===== src/rtl/apu_power_seq.sv =====
// rtl/apu_power_seq.sv - APU master power sequencer and per-channel lifecycle/status tracking
// Master FSM OFF -> RSEQ -> ON issues timed reset pulses; channels track active status in ON.
module apu_power_seq #(
  parameter int NUM_CH       = 4,
  parameter int RESET_CYCLES = 2
) (
  input  logic              clock,
  input  logic              reset,
  input  logic              master_en,
  input  logic [NUM_CH-1:0] ch_en,
  input  logic [NUM_CH-1:0] trigger,
  input  logic [NUM_CH-1:0] ch_done,
  output logic [NUM_CH-1:0] pause,
  output logic [NUM_CH-1:0] ch_reset,
  output logic [NUM_CH-1:0] status,
  output logic              master_on
);

  localparam int              CW     = $clog2(RESET_CYCLES + 1);
  localparam logic [CW-1:0]   RELOAD = CW'(RESET_CYCLES);
  localparam logic [CW-1:0]   ONE    = CW'(1);

  typedef enum logic [1:0] {
    S_OFF  = 2'd0,
    S_RSEQ = 2'd1,
    S_ON   = 2'd2
  } state_e;

  state_e            state_q, state_d;
  logic [CW-1:0]     rseq_cnt_q, rseq_cnt_d;
  logic [CW-1:0]     ch_cnt_q [NUM_CH];
  logic [CW-1:0]     ch_cnt_d [NUM_CH];
  logic [NUM_CH-1:0] active_q, active_d;
  logic [NUM_CH-1:0] prev_en_q;
  logic [NUM_CH-1:0] en_rise;

  // prev_en_q holds the RSEQ-time sample on the first ON cycle, so enables
  // already high at power-on do not look like a rising edge.
  assign en_rise = ch_en & ~prev_en_q;

  always_ff @(posedge clock or posedge reset) begin
    if (reset) begin
      state_q    <= S_OFF;
      rseq_cnt_q <= '0;
      active_q   <= '0;
      prev_en_q  <= '0;
      for (int i = 0; i < NUM_CH; i++) begin
        ch_cnt_q[i] <= '0;
      end
    end else begin
      state_q    <= state_d;
      rseq_cnt_q <= rseq_cnt_d;
      active_q   <= active_d;
      prev_en_q  <= ch_en;
      for (int i = 0; i < NUM_CH; i++) begin
        ch_cnt_q[i] <= ch_cnt_d[i];
      end
    end
  end

  always_comb begin
    state_d    = state_q;
    rseq_cnt_d = rseq_cnt_q;
    active_d   = active_q;
    for (int i = 0; i < NUM_CH; i++) begin
      ch_cnt_d[i] = ch_cnt_q[i];
    end

    if (!master_en) begin
      state_d    = S_OFF;
      rseq_cnt_d = '0;
      active_d   = '0;
      for (int i = 0; i < NUM_CH; i++) begin
        ch_cnt_d[i] = '0;
      end
    end else begin
      case (state_q)
        S_OFF: begin
          state_d    = S_RSEQ;
          rseq_cnt_d = RELOAD;
        end
        S_RSEQ: begin
          if (rseq_cnt_q <= ONE) begin
            state_d    = S_ON;
            rseq_cnt_d = '0;
            active_d   = ch_en;
            for (int i = 0; i < NUM_CH; i++) begin
              ch_cnt_d[i] = '0;
            end
          end else begin
            rseq_cnt_d = rseq_cnt_q - ONE;
          end
        end
        S_ON: begin
          for (int i = 0; i < NUM_CH; i++) begin
            if (ch_cnt_q[i] != '0) begin
              ch_cnt_d[i] = ch_cnt_q[i] - ONE;
            end
            if (!ch_en[i]) begin
              active_d[i] = 1'b0;
            end else if (trigger[i] || en_rise[i]) begin
              active_d[i] = 1'b1;
              ch_cnt_d[i] = RELOAD;
            end else if (ch_done[i]) begin
              active_d[i] = 1'b0;
            end
          end
        end
        default: begin
          state_d = S_OFF;
        end
      endcase
    end
  end

  // ch_en enters pause through its registered copy to keep outputs register-decoded.
  always_comb begin
    master_on = (state_q == S_ON);
    ch_reset  = '0;
    pause     = '1;
    status    = '0;
    for (int i = 0; i < NUM_CH; i++) begin
      ch_reset[i] = (state_q == S_RSEQ) || ((state_q == S_ON) && (ch_cnt_q[i] != '0));
      pause[i]    = ~((state_q == S_ON) && prev_en_q[i] && active_q[i]) | ch_reset[i];
      status[i]   = (state_q == S_ON) && active_q[i];
    end
  end

endmodule


===== config.mk =====
export PLATFORM = asap7
export DESIGN_NAME = apu_power_seq
export DESIGN_NICKNAME = d
export VERILOG_FILES = /design/src/rtl/apu_power_seq.sv
export SDC_FILE = /design/constraint.sdc
export NUM_CORES = 1
export LEC_CHECK = 0
export CAP_MARGIN = 20
export CORE_MARGIN = 1.5
export CORE_UTILIZATION = 50
export CORNER = TC
export CTS_CLUSTER_DIAMETER = 8
export DETAILED_ROUTE_END_ITERATION = 8
export DONT_BUFFER_PORTS = 1
export GPL_ROUTABILITY_DRIVEN = 1
export PLACE_DENSITY = 0.7
export SLEW_MARGIN = 10
export SYNTH_ARGS = -nofsm -noshare
export SYNTH_HDL_FRONTEND = slang
export SYNTH_SLANG_ARGS = --single-unit
export TNS_END_PERCENT = 30

===== constraint.sdc =====
# times in ps, capacitances in fF
create_clock -name clock -period 220 [get_ports clock]
set_input_delay 22 -clock clock [delete_from_list [all_inputs] [get_ports clock]]
set_output_delay 22 -clock clock [all_outputs]
set_load 5 [all_outputs]

==> run_results.csv, run 1 <==
group,metric,value,unit
timing,setup_ws,-61.1,ps
yosys,ys_top_cells_by_area,"DFFASRHQNx1, INVx1, NAND2x1, AO32x1, AND2x2",
detailed_routing,antenna_left,0,
final_layout,drive_gt1_share,44.0,%
detailed_routing,drt-vias-per-instance,6.20,
clocking,clock-sinks,20,
worst_setup_path,worst_setup_path_start_kind,"flop",
global_routing,grt_busiest_layer,"M3",
timing,finalHoldViolations,0,
global_routing,use_m4,2.20,%
yosys,synth_common_cells,"DFFASRHQNx1, INVx1, NAND2x1",
worst_setup_path,crit_path_max_fanout,5,
final_layout,syn2layout_area_growth,34.6,%
hold_path,hold_class,"in2reg",
yosys,async_reset_ff_share,100,%
pwr,worst_ir_drop_vdd,5710,uV
timing,finClkSkew,3.71,ps
timing,worstMarginPinSlew,177,ps
yosys,syn_avg_cell_area,0.139,um^2
final_layout,final_nets,198,
yosys,syn_area,17.3,um^2
global_routing,grt-ovfl-total,0,
pwr,cellPowerDensity,11600,mW/mm^2
placement,place.gp.congestion,0.503,
timing,max_freq,3560,MHz
placement,portBuffers,0,
die,die_h,8.88,um
clocking,htreeDepth,1,
clocking,cts_tree,"built",
pwr,comb_power_share,43.8,%
global_routing,track_usage,6.29,%
global_routing,grt_start_max_net_pins,21,
placement,place_hpwl,290,um
pwr,power,269,uW
detailed_routing,wl_per_cell,1.75,um
detailed_routing,via_count,1388,
final_layout,antenna_cells,0,
worst_setup_path,slowest_delay,72,ps
worst_setup_path,rrSetupSlack,-24,ps
detailed_routing,drc,0,
worst_setup_path,cp-startpoint,"state_q[1]$_DFFE_PP0P_",
timing,hold_ws,2.78,ps
yosys,synth_top_cell_area_share,43.9,%
detailed_routing,first_pass_iters,2,
pwr,clkPwrFrac,23.6,%
timing,setup_viol,24,
clocking,clkLatencyLatePin,47,ps
global_routing,gr-usage-m2,13.0,%
timing,period_needed,281,ps
die,rows,21,
die,die_w,8.88,um
yosys,synth_most_common_cell,"DFFASRHQNx1",
yosys,synth_area_leader_cell,"DFFASRHQNx1",
die,start_util,52.2,%
hold_path,min_path_cells,3,
run_status,outcome,"complete, but fails checks",
yosys,syn_inst,124,
worst_setup_path,crit_path_cell_trace,"INVx2 -> BUFx6f -> NAND2x2 -> INVx3 -> AO21x2 -> OR4x2",
run_status,failed_checks,"negative setup slack",
worst_setup_path,crit_slowest_cell,"DFFASRHQNx1",
timing,period_share,128,%
pwr,p_leak,0.0174,uW
pwr,p_seq_share,32.7,%
yosys,ys_ff_latch,20,
worst_setup_path,rr_worst_depth,5,
worst_setup_path,criticalPathCategory,"reg2out",
worst_setup_path,cp.arrival,259,ps
worst_setup_path,cp-end-kind,"output port",
clocking,cts_root_buffer,"BUFx2",
die,num_io_pins,28,
worst_setup_path,crit_required,198,ps
global_routing,grt.m3_usage,13.3,%
worst_setup_path,timing.rr.end,"active_q[3]$_DFFE_PP0P_",
yosys,yosysWarningCount,1,
detailed_routing,finalWirelength,391,um
yosys,seq_area_frac_synth,43.9,%
clocking,cts_buffers,3,
clocking,cts_buffer_depth,2,
die,die-area,78.8,um^2
die,core-area,33.1,um^2
clocking,clk_pin_slew,35,ps
timing,finalSetupTns,-683,ps
global_routing,grt_pass1_vias,1357,
pwr,power.switching,99.1,uW
hold_path,hold_end,"active_q[2]$_DFFE_PP0P_",
pwr,p_int,170,uW
global_routing,grt_pass1_wl,631,um
yosys,synth.distinct_cells,28,
timing,rsz0062_at_grt,"yes",
timing,relSlewSlack,44.8,%
hold_path,worstHoldStart,"trigger[2]",
detailed_routing,drt-initial-drc-count,19,
pwr,switching_share,36.8,%
worst_setup_path,reg2reg_from,"state_q[1]$_DFFE_PP0P_",
run,drv_cap,0,
timing,drv_slew,0,
yosys,synth_ff_type,"DFFASRHQNx1",
==> critical path, delay by kind of cell (launching register included) <==
kind / cells / cell delay [ps]
AO/OA/AOI/OAI: 1 / 26
buffers and inverters: 3 / 45
AND/OR/NAND/NOR: 2 / 67
flip-flops: 1 / 72
==> power groups by stage <==
stage,combinational [uW],clock (uW),sequential [uW]
2_1_floorplan,74.6,0,89.8
3_3_place_gp,97.7,0,90.1
3_5_place_dp,98.5,0,90.3
4_1_cts,115,63.9,87.9
5_1_grt,122,67.2,88.5
6_report,118,63.4,87.8
==> flip-flops by register name, summed over array words and instances, names as in the netlist <==
signal / count
ch_cnt_q: 8
prev_en_q: 4
rseq_cnt_q: 2
state_q: 2
active_q: 4
==> area by class of cell <==
type / count / area, um^2
fill: 177 / 9.81
multi-input combinational: 76 / 8.46
sequential: 20 / 7.58
timing repair buffer: 40 / 3.69
tap: 42 / 1.22
inverter: 22 / 1.04
tie: 20 / 0.875
clock buffer: 4 / 0.394
==> cell families (layout without fill, tap and decap cells) <==
logic type | count (synthesis) | after routing | synth area share, %
and+or+nand+nor | 44 | 44 | 24.9
DFF | 20 | 20 | 43.9
buffers and inverters | 27 | 66 | 9.37
AOI/OAI and AO/OA | 32 | 32 | 21.6
other | 1 | 20 | 0.253
==> routing by layer <==
layer,routed length (um),vias to the layer above
M7,0,-
M6,0,0
M5,15,0
M4,43,19
M3,200,98
M2,131,741
M1,-,530
==> worst max path at each step <==
| stage | slack [ps] | endpoint | cells after the start |
|---|---|---|---|
| floorplan | -22 | pause[2] | 5 |
| global placement | -9 | pause[2] | 4 |
| detailed placement | -12 | pause[2] | 4 |
| CTS | -62 | pause[2] | 6 |
| global route | -68 | pause[2] | 6 |
| finish | -61 | pause[2] | 6 |
==> per-stage QoR <==
step,setup WS [ps],cell area (um^2),util (%),std cells
final,-61.1,23.3,70.3,224
after global routing,-68.4,23.3,70.3,224
after CTS,-62.5,23.0,69.4,222
after detailed placement,-11.6,20.5,62.0,198
after global placement,-9.35,20.5,62.0,198
after floorplan,-22.4,18.1,-,143
==> what timing repair did <==
| action | 4_1_cts | 5_1_grt |
|---|---|---|
| setup buffers | 4 | 1 |
| gates resized for setup | 16 | 2 |
| hold endpoints to repair | 38 | 1 |
| gates cloned | 0 | 0 |
| endpoints found under the setup margin | 21 | 25 |
| hold buffers | 16 | 1 |
| pin swaps | 6 | 2 |
==> cell usage in the layout (no fill, tap or decap) <==
| master | netlist | routed |
|---|---|---|
| BUFx4f | 0 | 1 |
| AND3x4 | 1 | 4 |
| AO21x2 | 4 | 4 |
| OR4x2 | 0 | 4 |
| AO22x1 | 4 | 4 |
| NOR3x1 | 2 | 2 |
| AOI22x1 | 2 | 2 |
| AO21x1 | 5 | 5 |
| OR2x2 | 4 | 4 |
| DFFASRHQNx1 | 20 | 20 |
| NAND2x2 | 1 | 1 |
| OA21x2 | 4 | 4 |
| AND2x2 | 6 | 6 |
| BUFx3 | 0 | 15 |
| NOR2x1 | 3 | 3 |
| OA211x2 | 1 | 1 |
| BUFx8 | 0 | 1 |
| AND4x1 | 5 | 5 |
| BUFx2 | 2 | 20 |
| AND3x2 | 0 | 1 |
| AO32x1 | 6 | 6 |
| NAND2x1 | 9 | 9 |
| TIEHIx1 | 1 | 20 |
| INVx2 | 1 | 1 |
| INVx1 | 19 | 19 |
| AO222x2 | 2 | 2 |
| BUFx6f | 3 | 7 |
| INVx3 | 2 | 2 |
| OR3x1 | 5 | 5 |
| AO32x2 | 2 | 2 |
| AOI21x1 | 2 | 2 |
Note: power is estimated with default switching activity, not from simulation.
==> run 2: changes to the inputs <==
--- a/config.mk
+++ b/config.mk
@@ -13,7 +13,7 @@
 export DETAILED_ROUTE_END_ITERATION = 8
 export DONT_BUFFER_PORTS = 1
 export GPL_ROUTABILITY_DRIVEN = 1
-export PLACE_DENSITY = 0.7
+export PLACE_DENSITY = 0.68
 export SLEW_MARGIN = 10
 export SYNTH_ARGS = -nofsm -noshare
 export SYNTH_HDL_FRONTEND = slang
==> constraint.sdc (replaced) <==
# times in ps, capacitances in fF
create_clock -name clock -period 280 [get_ports clock]
set_input_delay 28 -clock clock [delete_from_list [all_inputs] [get_ports clock]]
set_output_delay 28 -clock clock [all_outputs]
set_load 5 [all_outputs]
==> run_results.csv, run 2 (synthesis gave the netlist of run 1 again) <==
group,metric,value,unit
detailed_routing,antenna_left,0,
final_layout,syn2layout_area_growth,24.2,%
global_routing,grt_pass1_wl,612,um
detailed_routing,wl_m4,51,um
die,die_w,8.88,um
global_routing,grt_start_max_net_pins,21,
pwr,p_int,121,uW
final_layout,drive_gt1_share,37.3,%
final_layout,largest_reg_flops,8,
timing,rsz0062_at_grt,"yes",
final_layout,final_nets,185,
placement,place_hpwl,275,um
timing,finClkSkew,3.65,ps
final_layout,reg_top3,"ch_cnt_q x8, active_q x4, prev_en_q x4",
worst_setup_path,worst_setup_path_start_kind,"flop",
timing,period_needed,283,ps
detailed_routing,via_count,1355,
detailed_routing,wl_m3,180,um
die,die-area,78.8,um^2
timing,finalSetupTns,-7.06,ps
pwr,power.switching,74.2,uW
detailed_routing,finalWirelength,374,um
worst_setup_path,reg2reg_from,"state_q[0]$_DFFE_PP0P_",
detailed_routing,drt-vias-per-instance,6.42,
run_status,outcome,"complete, but fails checks",
detailed_routing,drt-m2-wl,124,um
final_layout,fillers,180,
timing,setup_ws,-2.69,ps
placement,portBuffers,0,
run_status,failed_checks,"negative hold slack, negative setup slack",
timing,max_freq,3540,MHz
detailed_routing,drt-initial-drc-count,55,
clocking,cts_root_buffer,"BUFx2",
pwr,comb_power_share,38.6,%
clocking,clock-sinks,20,
worst_setup_path,crit_required,252,ps
clocking,clkLatencyLatePin,47,ps
detailed_routing,first_pass_iters,3,
global_routing,grt-ovfl-total,0,
placement,place.gp.congestion,0.490,
detailed_routing,top_layer,"M5",
clocking,cts_buffer_depth,2,
hold_path,hold_class,"in2async",
timing,setup_viol,3,
timing,worstMarginPinSlew,172,ps
final_layout,multi_input_area,8.15,um^2
timing,drv_slew,0,
clocking,htreeDepth,1,
timing,relSlewSlack,46.2,%
clocking,cts_tree,"built",
worst_setup_path,cp-end-kind,"output port",
worst_setup_path,criticalPathCategory,"reg2out",
die,die_h,8.88,um
detailed_routing,drc,0,
timing,hold_ws,-1.01,ps
pwr,power,195,uW
die,rows,21,
global_routing,track_usage,6.09,%
run,drv_cap,0,
pwr,switching_share,38.0,%
pwr,p_seq_share,35.8,%
timing,finalHoldViolations,8,
clocking,cts_buffers,3,
worst_setup_path,rrSetupSlack,11,ps
die,core-area,33.1,um^2
detailed_routing,wl_per_cell,1.77,um
global_routing,grt_pass1_vias,1277,
pwr,p_leak,0.0144,uW
pwr,cellPowerDensity,9100,mW/mm^2
final_layout,final_cell_mix,"DFFASRHQNx1, TIEHIx1, INVx1",
die,start_util,52.2,%
final_layout,final_util,64.9,%
final_layout,antenna_cells,0,
final_layout,register_area,7.58,um^2
worst_setup_path,cp-startpoint,"state_q[0]$_DFFE_PP0P_",
clocking,clk_pin_slew,35,ps
final_layout,largest_register,"ch_cnt_q",
pwr,clkPwrFrac,25.5,%
worst_setup_path,crit_path_max_fanout,5,
pwr,worst_ir_drop_vdd,4630,uV
worst_setup_path,cp.arrival,255,ps
die,num_io_pins,28,
timing,period_share,101,%
run 2: changes by cell type in the layout (fill, tap and decap cells not counted), sizes merged:
| cell | delta |
|---|---|
| BUF | -13 |
run 2: path summary, 6_finish.rpt:
kind                                        endpoint  depth (start not counted)
max                                         pause[2]                          4
min                        rseq_cnt_q[0]$_DFFE_PP0P_                          1
max reg2reg                  active_q[3]$_DFFE_PP0P_                          4
min reg2reg                rseq_cnt_q[1]$_DFFE_PP0P_                          2
max in group asynchronous     prev_en_q[0]$_DFF_PP0_                          1
min in group clock         rseq_cnt_q[1]$_DFFE_PP0P_                          3
run 2: power groups by stage:
stage | combinational [uW] | clock [uW] | sequential, uW
after global routing | 78.9 | 52.7 | 70.4
final | 75.4 | 49.9 | 70.0
after detailed placement | 65.1 | 0 | 72.7
after CTS | 75.5 | 50.1 | 70.0
after floorplan | 58.5 | 0 | 70.5
after global placement | 64.7 | 0 | 72.5
run 2: area by class of cell:
class	instances	area share [%]
multi-input cells	76	38.0
clock buffers	4	1.83
tie cells	20	4.08
flip-flops and latches	20	35.3
well taps	42	5.71
inverters	22	4.82
repair buffers	27	10.3
run 2: critical path: stages, from the launching register on:
cell	delay, ps
DFFASRHQNx1	85
NAND2x2	24
INVx3	13
AO21x2	27
OR4x2	57
run 2: layer usage:
metal / vias up / track usage (%)
M5: 0 / 2.42
M2: 740 / 13.0
M1: 504 / -
M6: 0 / 0
M4: 17 / 2.62
M7: - / 0
M3: 94 / 11.8
run 2: per-stage QoR:
step           instances  setup WS [ps]  hold WS [ps]  instance area (um^2)
2_1_floorplan        143           27.6          17.6                  18.1
3_3_place_gp         188           28.6          17.9                  19.4
3_5_place_dp         188           24.1          17.9                  19.4
4_1_cts              211          -3.71         0.141                  21.5
5_1_grt              211          -10.7         0.822                  21.5
6_report             211          -2.69         -1.01                  21.5
run 2: timing repair:
| action | CTS | global route |
|---|---|---|
| pin swaps | 4 | 1 |
| setup buffers | 4 | 0 |
| gates resized for setup | 6 | 0 |
| hold buffers | 15 | 0 |
| setup endpoints to repair | 6 | 4 |
| endpoints found under the hold margin | 17 | 0 |
==> run 3: changes to the inputs <==
--- a/config.mk
+++ b/config.mk
@@ -13,7 +13,7 @@
 export DETAILED_ROUTE_END_ITERATION = 8
 export DONT_BUFFER_PORTS = 1
 export GPL_ROUTABILITY_DRIVEN = 1
-export PLACE_DENSITY = 0.68
+export PLACE_DENSITY = 0.75
 export SLEW_MARGIN = 10
 export SYNTH_ARGS = -nofsm -noshare
 export SYNTH_HDL_FRONTEND = slang
==> run_results.csv, run 3 (synthesis gave the netlist of run 1 again) <==
group,metric,value,unit
die,die_w,8.88,um
pwr,p_leak,0.0141,uW
detailed_routing,drc,0,
worst_setup_path,path_delay_family,"flip-flops",
worst_setup_path,cp.arrival,259,ps
clocking,clock-sinks,20,
pwr,clkPwrFrac,21.6,%
run,drv_cap,0,
global_routing,grt_pass1_vias,1284,
clocking,cts_root_buffer,"BUFx2",
worst_setup_path,crit_path_cell_trace,"INVx3 -> AND2x2 -> AO21x2 -> OR4x2",
die,rows,21,
pwr,worst_ir_drop_vdd,4870,uV
pwr,power.switching,74.4,uW
timing,hold_ws,0.478,ps
final_layout,final_util,64.6,%
detailed_routing,via_count,1343,
timing,setup_viol,4,
clocking,cts_buffer_depth,2,
timing,period_needed,287,ps
global_routing,grt_busiest_layer,"M2",
placement,placed_cells,188,
detailed_routing,drt-vias-per-instance,6.33,
global_routing,grt_pass1_wl,616,um
final_layout,largest_register,"ch_cnt_q",
pwr,p_seq_share,37.9,%
run_status,outcome,"complete, but fails checks",
worst_setup_path,cp-end-kind,"output port",
worst_setup_path,slowest_delay,86,ps
worst_setup_path,critPathBufInv,1,
final_layout,final_cell_mix,"DFFASRHQNx1, TIEHIx1, INVx1",
placement,place.gp.congestion,0.480,
clocking,cts_buffers,3,
timing,max_freq,3480,MHz
timing,rsz0062_at_grt,"yes",
global_routing,track_usage,6.08,%
hold_path,worstHoldStart,"master_en",
final_layout,stdcell_count,212,
final_layout,multi_input_area,8.11,um^2
timing,period_share,102,%
timing,finalSetupTns,-27.4,ps
detailed_routing,antenna_left,0,
clocking,cts_tree,"built",
pwr,cellPowerDensity,8670,mW/mm^2
final_layout,largest_reg_flops,8,
worst_setup_path,criticalPathCategory,"reg2out",
worst_setup_path,crit_path_max_fanout,4,
detailed_routing,first_pass_iters,4,
final_layout,fillers,199,
pwr,switching_share,40.2,%
placement,portBuffers,0,
global_routing,grt.m3_usage,12.2,%
run_status,failed_checks,"negative setup slack",
final_layout,reg_top3,"ch_cnt_q x8, active_q x4, prev_en_q x4",
clocking,clk_pin_slew,37,ps
final_layout,register_area,7.58,um^2
placement,place_hpwl,273,um
final_layout,final_nets,186,
pwr,comb_power_share,40.5,%
clocking,clkLatencyLatePin,47,ps
worst_setup_path,crit_required,252,ps
final_layout,antenna_cells,0,
die,die-area,78.8,um^2
timing,finClkSkew,3.99,ps
hold_path,hold_class,"in2reg",
global_routing,grt_start_max_net_pins,21,
worst_setup_path,worst_setup_path_start_kind,"flop",
global_routing,gr-usage-m2,13.2,%
worst_setup_path,reg2reg_from,"state_q[0]$_DFFE_PP0P_",
timing,relSlewSlack,46.9,%
pwr,power,185,uW
final_layout,syn2layout_area_growth,23.5,%
worst_setup_path,crit_slowest_cell,"DFFASRHQNx1",
global_routing,grt-ovfl-total,0,
pwr,p_int,111,uW
detailed_routing,finalWirelength,375,um
die,die_h,8.88,um
timing,worstMarginPinSlew,170,ps
worst_setup_path,cp-startpoint,"state_q[0]$_DFFE_PP0P_",
die,num_io_pins,28,
die,start_util,52.2,%
timing,finalHoldViolations,0,
die,core-area,33.1,um^2
clocking,htreeDepth,1,
timing,setup_ws,-6.99,ps
final_layout,drive_gt1_share,38.2,%
detailed_routing,drt-initial-drc-count,42,
timing,drv_slew,0,
detailed_routing,wl_per_cell,1.77,um
global_routing,use_m4,2.31,%
worst_setup_path,rrSetupSlack,9,ps
run 3: area by class of cell:
type,count,share of cell area (%)
tie cells,20,4.10
flip-flops and latches,20,35.5
clock inverters,1,0.342
multi-input cells,76,38.0
inverters,22,4.85
repair buffers,28,10.5
clock buffers,3,1.02
well taps,42,5.74
run 3: what timing repair did:
action                                 4_1_cts  5_1_grt
hold buffers                                15        0
endpoints found under the hold margin       30        0
setup buffers                                4        1
setup endpoints to repair                    8        4
gates resized for setup                      4        1
run 3: tightest hold or removal path, cell delays in order:
cell and delay [ps]:
BUFx2 18, INVx1 12, AOI21x1 10
run 3: worst paths after layout:
check / end / cells after the start
worst max-delay path: pause[0] / 4
worst min register to register: rseq_cnt_q[1]$_DFFE_PP0P_ / 2
max in group asynchronous: state_q[0]$_DFFE_PP0P_ / 2
worst max register to register: active_q[2]$_DFFE_PP0P_ / 5
worst min-delay path: rseq_cnt_q[1]$_DFFE_PP0P_ / 3
min in group asynchronous: active_q[0]$_DFFE_PP0P_ / 2
run 3: per-layer routing:
metal	part of all wire [%]	wire, um
M3	50	187
M7	0	0
M6	0	0
M2	35	131
M4	11	42
M5	3.7	14
run 3: power by group through the flow:
| stage | Combinational [uW] | Sequential, uW | Clock (uW) |
|---|---|---|---|
| CTS | 73.5 | 70.2 | 40.8 |
| detailed placement | 64.3 | 73.0 | 0 |
| floorplan | 58.5 | 70.5 | 0 |
| finish | 74.9 | 70.1 | 40.0 |
| global route | 78.1 | 70.6 | 43.6 |
| global placement | 64.2 | 72.8 | 0 |
run 3: metrics by stage:
step	area (um^2)	setup WS (ps)
final	21.3	-6.99
after global routing	21.3	-15.3
after CTS	21.2	-10.6
after detailed placement	19.4	20.1
after global placement	19.4	23.7
after floorplan	18.1	27.6
